**src/rtl/shift_collector.sv**
```systemverilog
// -----------------------------------------------------------------------------
// shift_collector
//   Serial-in collector for the single-bit outputs the datapath shifter emits
//   on each 1-bit shift. A job collects up to WIDTH bits into a parallel word:
//     - Left shifts (dir=0) collect il. The first bit lands at the MSB of the
//       N-bit collected field, and the bits above the field are zero.
//     - Right shifts (dir=1) collect ir. The first bit lands at bit 0.
//   The result is presented for one cycle with o_word_valid. It is held on
//   o_word until the next job completes or reset.
//
// Ports
//   i_clock       system clock, rising edge
//   i_reset       synchronous active-high reset; overrides all other inputs
//   i_start       begin a job (samples i_dir and i_count)
//   i_dir         0 = collect i_il, 1 = collect i_ir
//   i_count       bits to collect; 0 = empty job, >WIDTH saturates to WIDTH
//   i_bit_valid   i_il / i_ir carry a valid shifted-out bit this cycle
//   i_il          bit shifted out of the MSB on a left shift
//   i_ir          bit shifted out of the LSB on a right shift
//   o_busy        job in progress
//   o_word        collected, aligned result
//   o_word_valid  one-cycle pulse when o_word is updated
//   o_overrun     sticky: a bit arrived while no job was collecting
// -----------------------------------------------------------------------------
module shift_collector #(
   parameter int WIDTH = 16,
   parameter int CNT_W = 5
) (
   input  logic             i_clock,
   input  logic             i_reset,
   input  logic             i_start,
   input  logic             i_dir,
   input  logic [CNT_W-1:0] i_count,
   input  logic             i_bit_valid,
   input  logic             i_il,
   input  logic             i_ir,
   output logic             o_busy,
   output logic [WIDTH-1:0] o_word,
   output logic             o_word_valid,
   output logic             o_overrun
);

   typedef enum logic [1:0] {
      S_IDLE    = 2'd0,
      S_COLLECT = 2'd1,
      S_DONE    = 2'd2
   } state_t;

   localparam logic [CNT_W-1:0] WIDTH_C = CNT_W'(WIDTH);
   localparam logic [CNT_W-1:0] ONE_C   = {{(CNT_W-1){1'b0}}, 1'b1};

   state_t           r_state;
   logic             r_busy;
   logic             r_word_valid;
   logic             r_dir;
   logic [CNT_W-1:0] r_need;
   logic [CNT_W-1:0] r_got;
   logic [WIDTH-1:0] r_acc;
   logic [WIDTH-1:0] r_word;
   logic             r_overrun;

   logic [CNT_W-1:0] w_sat_count;
   logic [WIDTH-1:0] w_next_acc;
   logic [CNT_W-1:0] w_got_next;
   logic             w_last_bit;
   logic [WIDTH-1:0] w_mask;
   logic [WIDTH-1:0] w_final_word;

   // Saturate the requested count to the datapath width.
   always_comb begin
      if (i_count > WIDTH_C) begin
         w_sat_count = WIDTH_C;
      end else begin
         w_sat_count = i_count;
      end
   end

   // Accumulator shifted by the current bit, according to the latched direction.
   always_comb begin
      if (r_dir) begin
         w_next_acc = {i_ir, r_acc[WIDTH-1:1]};
      end else begin
         w_next_acc = {r_acc[WIDTH-2:0], i_il};
      end
   end

   // Bit counting and final alignment of the collected field.
   always_comb begin
      w_got_next = r_got + ONE_C;
      w_last_bit = i_bit_valid && (w_got_next == r_need);
      // When r_need == WIDTH, the shift clears every bit, so the mask becomes all ones.
      w_mask     = ~({WIDTH{1'b1}} << r_need);
      if (r_dir) begin
         // Right-shift bits enter at the MSB and must be brought down to bit 0.
         w_final_word = w_next_acc >> (WIDTH_C - r_need);
      end else begin
         w_final_word = w_next_acc & w_mask;
      end
   end

   // Job sequencing, accumulation, result and flag registers.
   always_ff @(posedge i_clock) begin
      if (i_reset) begin
         r_state      <= S_IDLE;
         r_busy       <= 1'b0;
         r_word_valid <= 1'b0;
         r_dir        <= 1'b0;
         r_need       <= {CNT_W{1'b0}};
         r_got        <= {CNT_W{1'b0}};
         r_acc        <= {WIDTH{1'b0}};
         r_word       <= {WIDTH{1'b0}};
         r_overrun    <= 1'b0;
      end else begin
         case (r_state)
            // DONE lasts one cycle and accepts a new start exactly like IDLE.
            S_IDLE, S_DONE: begin
               if (i_start) begin
                  r_overrun <= 1'b0;
                  r_dir     <= i_dir;
                  r_need    <= w_sat_count;
                  r_got     <= {CNT_W{1'b0}};
                  r_acc     <= {WIDTH{1'b0}};
                  if (i_count == {CNT_W{1'b0}}) begin
                     r_state      <= S_DONE;
                     r_busy       <= 1'b0;
                     r_word_valid <= 1'b1;
                     r_word       <= {WIDTH{1'b0}};
                  end else begin
                     r_state      <= S_COLLECT;
                     r_busy       <= 1'b1;
                     r_word_valid <= 1'b0;
                  end
               end else begin
                  r_state      <= S_IDLE;
                  r_busy       <= 1'b0;
                  r_word_valid <= 1'b0;
                  if (i_bit_valid) begin
                     r_overrun <= 1'b1;
                  end
               end
            end
            // start is ignored while collecting; only bit_valid advances the job.
            S_COLLECT: begin
               if (i_bit_valid) begin
                  r_acc <= w_next_acc;
                  r_got <= w_got_next;
                  if (w_last_bit) begin
                     r_state      <= S_DONE;
                     r_busy       <= 1'b0;
                     r_word_valid <= 1'b1;
                     r_word       <= w_final_word;
                  end
               end
            end
            default: begin
               r_state      <= S_IDLE;
               r_busy       <= 1'b0;
               r_word_valid <= 1'b0;
            end
         endcase
      end
   end

   assign o_busy       = r_busy;
   assign o_word       = r_word;
   assign o_word_valid = r_word_valid;
   assign o_overrun    = r_overrun;

endmodule

```
**config.mk**
```make
export PLATFORM = ihp-sg13g2
export DESIGN_NAME = shift_collector
export DESIGN_NICKNAME = d
export VERILOG_FILES = /design/src/rtl/shift_collector.sv
export SDC_FILE = /design/constraint.sdc
export NUM_CORES = 1
export LEC_CHECK = 0
export ABC_AREA = 1
export BUFFER_PORTS_ARGS = -buffer_cell sg13g2_buf_2
export CAP_MARGIN = 20
export CORE_MARGIN = 35
export CORE_UTILIZATION = 60
export CTS_BUF_LIST = sg13g2_buf_16
export CTS_CLUSTER_SIZE = 5
export DETAILED_ROUTE_END_ITERATION = 10
export MAX_ROUTING_LAYER = Metal4
export PLACE_DENSITY = 0.8
export RECOVER_POWER = 100
export SLEW_MARGIN = 20
export SYNTH_ARGS = -nofsm -noshare
export SYNTH_HDL_FRONTEND = slang
export SYNTH_SLANG_ARGS = --single-unit
```
**constraint.sdc**
```tcl
create_clock -name i_clock -period 1.68 [get_ports i_clock]
set_input_delay 0.252 -clock i_clock [delete_from_list [all_inputs] [get_ports i_clock]]
set_output_delay 0.252 -clock i_clock [all_outputs]
set_load 0.02 [all_outputs]
```
Word-level counts from Yosys, hierarchy flattened:

Index checks and enable logic that the tools add are counted.

* output and inout port bits: 19
* register bits after elaboration: 48
* bits of input ports: 12
* logic and storage cells: 65

* multiplexer cells: 31
* $add $sub $neg: 2
* $lt $le $gt $ge: 1
* reductions and logical operators: 11
* shift operators: 2
* equal/unequal tests: 7
* bitwise gates (word level): 2

Operators with widths (number)
* 16-bit two-way mux: 8
* 16-bit case mux with 2 select lines: 2
* 16-bit bitwise AND: 1
* 16-bit NOT: 1
* 16-bit by 5-bit left shift with 16-bit output, first input constant: 1
* 16-bit by 5-bit >> shifter with 16-bit output: 1
* 5-bit two-way mux: 3
* 1-bit two-way mux: 10
* 5-bit case mux with 2 select lines: 1
* 2-bit two-way mux: 4
* 2-bit inequality test, second input constant: 4
* 2-bit AND reduction: 3
* 5-bit by 1-bit adder with 5-bit output, second input constant: 1
* 5-bit == test: 1
* 5-bit > comparator, second input constant: 1
* 5-bit logical NOT: 1
* 5-bit AND reduction: 1
* 5-bit subtractor, first input constant: 1
* 1-bit case mux with 2 select lines: 2
* 2-bit case mux with 2 select lines: 1
* 2-bit nonzero test: 2
* 3-bit AND reduction: 1
* 2-bit by 1-bit == test with 1-bit output, second input constant: 1
* 2-bit == test, second input constant: 1
* 3 further kinds: 3

Depth between registers and ports, before layout:

Gate-level depths: netlist of the first run.

* word-level depth: 7
* mapped depth: 15
* gate-level depth less buffers: 13

Worst setup path after synthesis of the first run:

No wires, ideal clock.

* kind: reg2reg
* start point: register r_got[0]
* end point: register r_word[13] (netlist: o_word[13])
* buffers on the path: 3
* stages on the path, launching flop included: 12
* period minus slack after synthesis: 1.277 ns
* slack: 0.403 ns
* arrival time: 1.151 ns
* path through: dfrbpq_1 > buf_8 > nand4_1 > xnor2_1 > xnor2_1 > nand3_1 > inv_4 > nor2b_2 > buf_8 > buf_16 > nand2_1 > a21oi_2

* longest elaborated chain between the ends: 5

RTL lines
* from (decl): RTL line 57 `logic [CNT_W-1:0] r_got;`
* from (signal assigned): RTL line 109 `r_got <= {CNT_W{1'b0}};`
* from (signal assigned): RTL line 121 `r_got <= {CNT_W{1'b0}};`
* from (signal assigned): RTL line 146 `r_got <= w_got_next;`
* 5-bit by 1-bit adder with 5-bit output: RTL line 89 `w_got_next = r_got + ONE_C;`
* 5-bit == test: RTL line 90 `w_last_bit = i_bit_valid && (w_got_next == r_need);`
* 1-bit logical AND: RTL line 90
* 2-bit inequality test (no line)
* 5-bit AND reduction (no line)
* to (signal assigned): RTL line 111 `r_word <= {WIDTH{1'b0}};`
* to (signal assigned): RTL line 127 `r_word <= {WIDTH{1'b0}};`
* to (signal assigned): RTL line 151 `r_word <= w_final_word;`
* to (decl): RTL line 59 `logic [WIDTH-1:0] r_word;`

No other way between the ends.
A chain may end at the register's enable or synchronous reset.

Final worst setup path of the first run:

* start point: register r_got[0]
* end point: register r_word[0] (netlist: o_word[0])

Same word-level chain as after synthesis.

==> results_dict.tcl, run 1 <==
set metrics [dict create \
    vias 3391 \
    outcome "completed" \
    yosysTopAreaCellShare_pct 36.5 \
    hpwl_um 10300 \
    clk_pin_slew_ns 0.02 \
    clock_skew_ns 0.00296 \
    path_max_fanout 8 \
    antenna_found_initial 0 \
    synth_cells 476 \
    cts_hold_buffers 0 \
    avgSynthCellArea_um2 13.0 \
    grt_pass1_vias 3357 \
    first_pass_iters 5 \
    fin_crit_ns 1.52 \
    ios 31 \
    synth_area_um2 6170 \
    drv_fanout 0 \
    setup_viol 0 \
    yosys.area.top_type "dfrbpq_1" \
    critPathCapture "o_word[0]" \
    grt_max_degree 9 \
    dp_slack_ns 0.130 \
    n_antenna_cell 0 \
    worstPathRequired_ns 1.71 \
    endpoint_kind "flip-flop" \
    drive_above_1_share_pct 9.70 \
    grt_overflow 0 \
    irDropWorstVdd_mv 4.83 \
    tritoncts "built" \
    worstPathArrival_ns 1.55 \
    syn2layout_area_growth_pct 12.9 \
    insertion_delay_ns 0.16 \
    hold_start "i_count[2]" \
    reg2reg_depth 9 \
    nNetsFinal 579 \
    start_kind "flip-flop" \
    reg2reg_slack_ns 0.16 \
    yosysSeqAreaShare_pct 36.5 \
    grt_pass1_wl_um 20500 \
    routabilityCongestion 0.603 \
    taps 0 \
    tightest_slew_ns 0.333 \
    max-slew-margin-rel_pct 86.7 \
    ys_ff_latch 46 \
    ant_nets 0 \
    leakagePower_uw 0.215 \
    synthTopCellsByArea "dfrbpq_1 37%, nand2_1 13%, nand3_1 11%" \
    finalSetupTns_ns 0 \
    cts_setup_buffers 0 \
    track_usage_pct 8.34 \
    yosysUniqueCellTypes 33 \
    setup.worst_path.start "r_got[0]" \
    fmax_mhz 657 \
    fin_crit_sh_pct 90.6 \
    die_area_um2 29400 \
    cts_num_sinks 46 \
    yosys_warnings 1 \
    initial_core_util_pct 62.0 \
    p_per_area_nw_per_um2 447 \
    viasPerCell 5.98 \
    timing.rr.start "r_got[0]" \
    drv_slew 0 \
    maxCapViolCount 0 \
    hold_class "input pin to flip-flop" \
    htreeDepth 3 \
    clockBufferDepth 2 \
    wl_per_cell_um 22.4 \
    cts_buffers 9 \
    crit_type "flip-flop to flip-flop" \
    drt-initial-drc-count 277 \
    ys.flop_type "dfrbpq_1" \
    die_h_um 171 \
    hold_viol 0 \
    rsz0062_at_grt "no" \
    fin_ws_ns 0.158 \
    portBuffers 30 \
    drt-total-wl_um 12700 \
    r2r_end "o_word[0]" \
    drc 0 \
    std_cell_rows 26 \
    root_buffer "buf_16" \
    dieWidth_um 171 \
    placeableCoreArea_um2 9950 \
]
## synth_stat cells (4+ instances only)
cell type	number
buf_1	9
nand3_1	72
inv_1	25
nor3_1	8
inv_2	5
nor2_1	23
xnor2_1	5
nand2b_1	7
dfrbpq_1	46
nand2_1	111
nor2_2	7
o21ai_1	34
nand3b_1	4
a21o_1	12
a21oi_2	5
buf_8	6
a21oi_1	49
and2_1	6
nand2_2	12
buf_4	4
buf_2	7
## how the worst min path moves through the flow
| stage | cells past startpoint | endpoint | slack [ns] |
|---|---|---|---|
| after CTS | 2 | o_word[12] | 0.23 |
| after global placement | 2 | o_overrun | 0.27 |
| after global routing | 3 | r_need[2] | 0.26 |
| after floorplan | 2 | r_acc[15] | 0.29 |
| final | 3 | r_need[2] | 0.27 |
| after detailed placement | 2 | o_overrun | 0.28 |
## state kept, by name, indices dropped and copies added, names as in the netlist
name       cells
r_dir          1
r_state        2
r_acc         16
r_need         5
r_got          5
o_word        16
o_overrun      1
## repair_timing
| action | CTS | global route |
|---|---|---|
| resized for setup | 0 | 3 |
| endpoints found under the setup margin | 0 | 6 |
| endpoints found under the hold margin | 0 | 0 |
## worst max-delay path, cell delays in order (launching register included)
cell and delay (ns):
dfrbpq_1 0.24, nand4_1 0.19, xnor2_1 0.15, xnor2_1 0.14, nand3_1 0.22, inv_4 0.05, buf_2 0.11, buf_2 0.14
nand2_1 0.07, a21oi_1 0.08
## metrics by stage
stage | instances | area, um2 | utilization, % | total power [uW] | hold WS (ns)
2_1_floorplan | 521 | 6490 | - | 1910 | 0.290
3_3_place_gp | 556 | 6590 | 66.2 | 1980 | 0.272
3_5_place_dp | 556 | 6590 | 66.2 | 1990 | 0.285
4_1_cts | 567 | 7010 | 70.4 | 3120 | 0.231
5_1_grt | 567 | 6960 | 70.0 | 3220 | 0.258
6_report | 567 | 6960 | 70.0 | 3110 | 0.267
## report_power, final
part           switching [uW]  internal (uW)
Sequential               31.1           1550
Clock                     338            781
Combinational             283            132
## routing by layer
metal / wire [um] / GRT usage, % / share of wire [%]
Metal4: 779 / 0.153 / 6.1
Metal5: 0 / - / 0
Metal2: 6210 / 14.9 / 49
Metal3: 5690 / 9.61 / 45
## layout make-up
cell class	instances	area [um2]
Timing Repair Buffer	63	481
Clock inverter	2	10.9
Clock buffer	9	408
Inverter	34	223
Fill cell	537	2990
Multi-Input combinational cell	367	3250
Sequential cell	46	2260
Tie cell	46	334
## logic make-up (layout without fill, tap and decap cells)
kind of cell | Yosys count | count (layout) | synth area share (%)
compound gates | 101 | 101 | 16.0
xor+xnor | 5 | 5 | 1.18
buf+inv | 62 | 108 | 10.4
flops | 46 | 46 | 36.5
mux | 1 | 1 | 0.294
other cells | 1 | 46 | 0.118
simple gates | 260 | 260 | 35.4
## cell usage in the layout (no fill, tap or decap), types with 13 or more instances in the layout
cell type / n
inv_1: 27
a21oi_1: 50
o21ai_1: 34
nand2_1: 112
nand3_1: 72
dfrbpq_1: 45
tiehi: 46
buf_1: 50
buf_2: 13
nor2_1: 24
Note: power is estimated with default switching activity, not from simulation.
==> run 2: changes to the inputs <==
--- a/config.mk
+++ b/config.mk
@@ -5,7 +5,6 @@
 export SDC_FILE = /design/constraint.sdc
 export NUM_CORES = 1
 export LEC_CHECK = 0
-export ABC_AREA = 1
 export BUFFER_PORTS_ARGS = -buffer_cell sg13g2_buf_2
 export CAP_MARGIN = 20
 export CORE_MARGIN = 35
@@ -14,7 +13,7 @@
 export CTS_CLUSTER_SIZE = 5
 export DETAILED_ROUTE_END_ITERATION = 10
 export MAX_ROUTING_LAYER = Metal4
-export PLACE_DENSITY = 0.8
+export PLACE_DENSITY = 0.79
 export RECOVER_POWER = 100
 export SLEW_MARGIN = 20
 export SYNTH_ARGS = -nofsm -noshare
==> constraint.sdc (replaced) <==
create_clock -name i_clock -period 1.5 [get_ports i_clock]
set_input_delay 0.225 -clock i_clock [delete_from_list [all_inputs] [get_ports i_clock]]
set_output_delay 0.225 -clock i_clock [all_outputs]
set_load 0.02 [all_outputs]
==> run 2 against run 1 <==
Critical path depth unchanged. Flip-flop and latch count stayed put. Worst hold slack got worse by 0.054 ns. Die area grew 11%. Register-to-register slack got worse by 0.14 ns. Critical path type unchanged. Largest power group unchanged.
==> results_dict.tcl, run 2 <==
set metrics [dict create \
    synth_cells 493 \
    viasPerCell 6.90 \
    synthTopCellsByArea "dfrbpq_1 31%, mux4_1 8.8%, a21oi_1 6.8%" \
    final_cell_count_no_fill 622 \
    maxCapViolCount 0 \
    hold_depth 2 \
    track_usage_pct 9.25 \
    yosysTopAreaCellShare_pct 30.6 \
    htreeDepth 3 \
    fin_crit_ns 1.49 \
    n_fill_cell 571 \
    cts_num_sinks 46 \
    setup.worst_path.start "r_need[0]" \
    yosysUniqueCellTypes 36 \
    std_cell_rows 28 \
    taps 0 \
    clockBufferDepth 2 \
    hpwl_um 13600 \
    yosys_warnings 1 \
    synth.most_common_cell "a21oi_1" \
    die_area_um2 32700 \
    placeableCoreArea_um2 11700 \
    first_pass_iters 5 \
    insertion_delay_ns 0.16 \
    start_kind "flip-flop" \
    setup_viol 0 \
    dp_cells 588 \
    drive_above_1_share_pct 9.81 \
    hold_class "input pin to flip-flop" \
    endpoint_kind "flip-flop" \
    tightest_slew_ns 0.256 \
    finalPower_uw 3350 \
    grt_pass1_wl_um 26400 \
    root_buffer "buf_16" \
    ios 31 \
    worstPathRequired_ns 1.54 \
    hold_start "i_reset" \
    hold-worst-slack_ns 0.214 \
    cts_buffers 9 \
    max-slew-margin-rel_pct 89.8 \
    hold_viol 0 \
    grt_max_degree 9 \
    p_per_area_nw_per_um2 393 \
    tritoncts "built" \
    leakagePower_uw 0.242 \
    path_max_fanout 8 \
    antenna_found_initial 0 \
    drt-initial-drc-count 430 \
    synth_commonest_cells "55 x a21oi_1, 53 x nand2_1, 46 x dfrbpq_1, 37 x o21ai_1, 35 x nor2_1" \
    r2r_end "o_word[0]" \
    outcome "completed" \
    critPathCapture "o_word[0]" \
    syn2layout_area_growth_pct 15.5 \
    yosysSeqAreaShare_pct 30.6 \
    clk_pin_slew_ns 0.03 \
    final_cell_mix "96 x buf_1, 54 x a21oi_1, 52 x nand2_1" \
    nNetsFinal 634 \
    drt-total-wl_um 17300 \
    reg2reg_slack_ns 0.01 \
    initial_core_util_pct 63.0 \
    timing.rr.start "r_need[0]" \
    yosys.area.top_type "dfrbpq_1" \
    drc 0 \
    worstPathArrival_ns 1.53 \
    crit_type "flip-flop to flip-flop" \
    dieWidth_um 181 \
    portBuffers 30 \
    synth_area_um2 7360 \
    wl_per_cell_um 27.9 \
    n_antenna_cell 0 \
    routabilityCongestion 0.620 \
    cts_hold_buffers 0 \
    grt_overflow 0 \
    fin_crit_sh_pct 99.0 \
    final_common_cell "buf_1" \
    vias 4290 \
    fmax_mhz 673 \
    grt_pass1_vias 3949 \
    die_h_um 181 \
    ant_nets 0 \
    irDropWorstVdd_mv 5.46 \
    drv_fanout 0 \
    avgSynthCellArea_um2 14.9 \
    reg2reg_depth 9 \
    ys_ff_latch 46 \
    final_core_util_pct 72.8 \
    drv_slew 0 \
    clock_skew_ns 0.00527 \
    ys.flop_type "dfrbpq_1" \
]
-- run 2: cell types whose count changed in the layout (fill, tap and decap cells not counted), sizes merged, moves of 12 or more --
| cell | delta |
|---|---|
| nand3 | -38 |
| mux2 | +23 |
| buf | +68 |
| nand2 | -70 |
| a221oi | +13 |
| inv | -23 |
| mux4 | +17 |
| a22oi | +12 |
-- run 2: cell families (layout without fill, tap and decap cells) --
group / after synthesis / in the layout / share of synthesized area (%)
AND/OR/NAND/NOR: 202 / 202 / 24.4
AO/OA/AOI/OAI: 127 / 127 / 17.4
buffers and inverters: 69 / 153 / 11.5
flip-flops: 46 / 46 / 30.6
multiplexers: 41 / 41 / 14.7
XOR/XNOR: 7 / 7 / 1.38
other: 1 / 46 / 0.0986
-- run 2: worst min-delay path by stage --
stage	end	slack [ns]
final	r_state[0]	0.21
after global routing	r_state[0]	0.20
after CTS	r_state[0]	0.19
after detailed placement	o_word[9]	0.28
after global placement	o_word[8]	0.28
after floorplan	r_got[3]	0.30
-- run 2: layout make-up --
| class | count | area [um2] | share of cell area (%) |
|---|---|---|---|
| Clock buffer | 9 | 408 | 4.80 |
| Clock inverter | 2 | 10.9 | 0.128 |
| Inverter | 11 | 63.5 | 0.747 |
| Multi-Input combinational cell | 377 | 4300 | 50.6 |
| Sequential cell | 46 | 2260 | 26.6 |
| Tie cell | 46 | 334 | 3.93 |
| Timing Repair Buffer | 131 | 1130 | 13.3 |
-- run 2: layer usage --
layer / track usage, % / wire length, um / up-vias
Metal1: - / - / 2037
Metal2: 16.8 / 8030 / 1954
Metal3: 10.1 / 7490 / 299
Metal4: 0.631 / 1810 / 0
Metal5: - / 0 / -
-- run 2: power breakdown --
| group | switching (uW) | internal, uW |
|---|---|---|
| registers | 13.9 | 1680 |
| logic | 220 | 168 |
| clock network | 387 | 875 |
| total | 620 | 2720 |
-- run 2: timing repair --
item | in CTS | in global routing
endpoints found under the setup margin | 16 | 15
pin swaps | 1 | 13
setup buffers | 1 | 22
gates resized for setup | 5 | 14
-- run 2: critical path, cell delays in order, from the launching register on --
cell and delay [ns]:
dfrbpq_2 0.19, buf_8 0.08, buf_4 0.10, buf_4 0.10, nor3_2 0.22, nor3_1 0.13, a21o_1 0.17, buf_4 0.11
a221oi_1 0.17, o21ai_1 0.08
-- run 2: metrics by stage --
step | setup slack, ns | instance area [um2] | TNS (ns)
2_1_floorplan | 0.252 | 7690 | 0
3_3_place_gp | 0.0957 | 7870 | 0
3_5_place_dp | -0.181 | 7880 | -1.29
4_1_cts | 0.0177 | 8320 | 0
5_1_grt | -0.0270 | 8500 | -0.153
6_report | 0.0147 | 8500 | 0
==> run 3: changes to the inputs <==
--- a/config.mk
+++ b/config.mk
@@ -5,15 +5,15 @@
 export SDC_FILE = /design/constraint.sdc
 export NUM_CORES = 1
 export LEC_CHECK = 0
-export BUFFER_PORTS_ARGS = -buffer_cell sg13g2_buf_2
 export CAP_MARGIN = 20
 export CORE_MARGIN = 35
 export CORE_UTILIZATION = 60
 export CTS_BUF_LIST = sg13g2_buf_16
 export CTS_CLUSTER_SIZE = 5
 export DETAILED_ROUTE_END_ITERATION = 10
+export DONT_BUFFER_PORTS = 1
 export MAX_ROUTING_LAYER = Metal4
-export PLACE_DENSITY = 0.79
+export PLACE_DENSITY = 0.76
 export RECOVER_POWER = 100
 export SLEW_MARGIN = 20
 export SYNTH_ARGS = -nofsm -noshare
==> run 3 against run 2 <==
Sequential share of layout area increased by 1.4 points. Flip-flop and latch count unchanged. Sequential power about the same. Critical path depth decreased by 1. Final area decreased by 5.0%. Total power decreased by 1.1%. Critical path type unchanged. Largest cell class unchanged. Highest routed layer unchanged.
==> results_dict.tcl, run 3 (same netlist as run 2, synthesis figures left out) <==
set metrics [dict create \
    tritoncts "built" \
    hold-worst-slack_ns 0.118 \
    irDropWorstVdd_mv 4.87 \
    start_kind "flip-flop" \
    p_per_area_nw_per_um2 410 \
    finalSetupTns_ns 0 \
    drv_slew 0 \
    drt-total-wl_um 16300 \
    cts_buffers 9 \
    path_max_fanout 8 \
    antenna_found_initial 0 \
    wl_per_cell_um 28.5 \
    portBuffers 0 \
    cts_num_sinks 46 \
    final-seq-area_um2 2260 \
    worstPathRequired_ns 1.53 \
    drc 0 \
    root_buffer "buf_16" \
    track_usage_pct 9.00 \
    setup_viol 0 \
    die_area_um2 32700 \
    hold_viol 0 \
    grt_max_degree 36 \
    first_pass_iters 6 \
    ios 31 \
    clockBufferDepth 2 \
    endpoint_kind "flip-flop" \
    vias 4028 \
    die_h_um 181 \
    placeableCoreArea_um2 11700 \
    crit_type "flip-flop to flip-flop" \
    drt-initial-drc-count 323 \
    nNetsFinal 584 \
    reg2reg_slack_ns 0.07 \
    critPathCapture "o_word[1]" \
    initial_core_util_pct 63.0 \
    maxCapViolCount 0 \
    clock_skew_ns 0.00545 \
    max-slew-margin-rel_pct 90.1 \
    r2r_end "o_word[1]" \
    dieWidth_um 181 \
    outcome "completed" \
    drv_fanout 0 \
    grt_pass1_vias 3744 \
    grt_overflow 0 \
    fin_crit_sh_pct 95.5 \
    timing.rr.start "r_need[0]" \
    hold_class "input pin to flip-flop" \
    drive_above_1_share_pct 8.04 \
    n_antenna_cell 0 \
    tightest_slew_ns 0.249 \
    clk_pin_slew_ns 0.02 \
    htreeDepth 3 \
    hpwl_um 12900 \
    fmax_mhz 698 \
    syn2layout_area_growth_pct 9.73 \
    taps 0 \
    worstPathArrival_ns 1.47 \
    leakagePower_uw 0.266 \
    n_fill_cell 587 \
    std_cell_rows 28 \
    viasPerCell 7.04 \
    routabilityCongestion 0.645 \
    setup.worst_path.start "r_need[0]" \
    multi_input_area_um2 4270 \
    insertion_delay_ns 0.17 \
    fin_crit_ns 1.43 \
    final_cell_mix "55 x a21oi_1, 55 x buf_1, 53 x nand2_1" \
    grt_pass1_wl_um 25500 \
    reg2reg_depth 8 \
    ant_nets 0 \
]
## run 3: per-layer routing
layer / vias to the layer above / global-route usage [%] / routed length [um]
Metal1: 1936 / - / -
Metal2: 1868 / 16.6 / 7820
Metal3: 224 / 9.88 / 7100
Metal4: 0 / 0.315 / 1400
Metal5: - / - / 0
## run 3: report_power, final
part           switching, uW  total [uW]  internal, uW
registers               16.6        1700          1680
clock network            384        1260           875
logic                    197         352           155
total                    597        3310          2710
## run 3: final cells by class
cell class / instances / share of cell area, %
Multi-Input combinational cell: 377 / 52.9
Sequential cell: 46 / 28.0
Timing Repair Buffer: 81 / 9.09
Clock buffer: 9 / 5.05
Tie cell: 46 / 4.13
Inverter: 11 / 0.764
Clock inverter: 2 / 0.135
## run 3: what timing repair did
action | CTS | global route
setup buffers | 0 | 6
hold buffers | 0 | 0
endpoints found under the setup margin | 1 | 15
resized for setup | 1 | 10
cloned | 0 | 0
pin swaps | 0 | 4
## run 3: how the worst min path moves through the flow
stage,slack [ns],startpoint,to,cells after the start
after global placement,0.30,i_reset,r_acc[13],1
after detailed placement,0.31,i_reset,r_acc[13],1
final,0.12,i_reset,o_word[12],1
after global routing,0.12,i_reset,r_state[1],1
after CTS,0.12,i_reset,o_word[12],1
after floorplan,0.30,r_got[3],r_got[3],1
## run 3: metrics by stage
step | instances | utilization (%) | power [uW] | worst slack (ns) | area [um2]
5_1_grt | 572 | 69.1 | 3390 | -0.0852 | 8080
4_1_cts | 566 | 68.5 | 3320 | 0.0398 | 8000
2_1_floorplan | 538 | - | 1990 | 0.252 | 7690
3_3_place_gp | 555 | 64.9 | 2040 | 0.00434 | 7580
6_report | 572 | 69.1 | 3310 | 0.0680 | 8080
3_5_place_dp | 555 | 64.9 | 2050 | -0.0156 | 7580
## run 3: worst max-delay path, cell delays in order, from the launching register on
cell,delay (ns)
dfrbpq_2,0.22
buf_8,0.11
or3_1,0.20
nor2_2,0.07
buf_1,0.14
a21oi_1,0.17
nor4_1,0.21
a221oi_1,0.09
o21ai_1,0.09
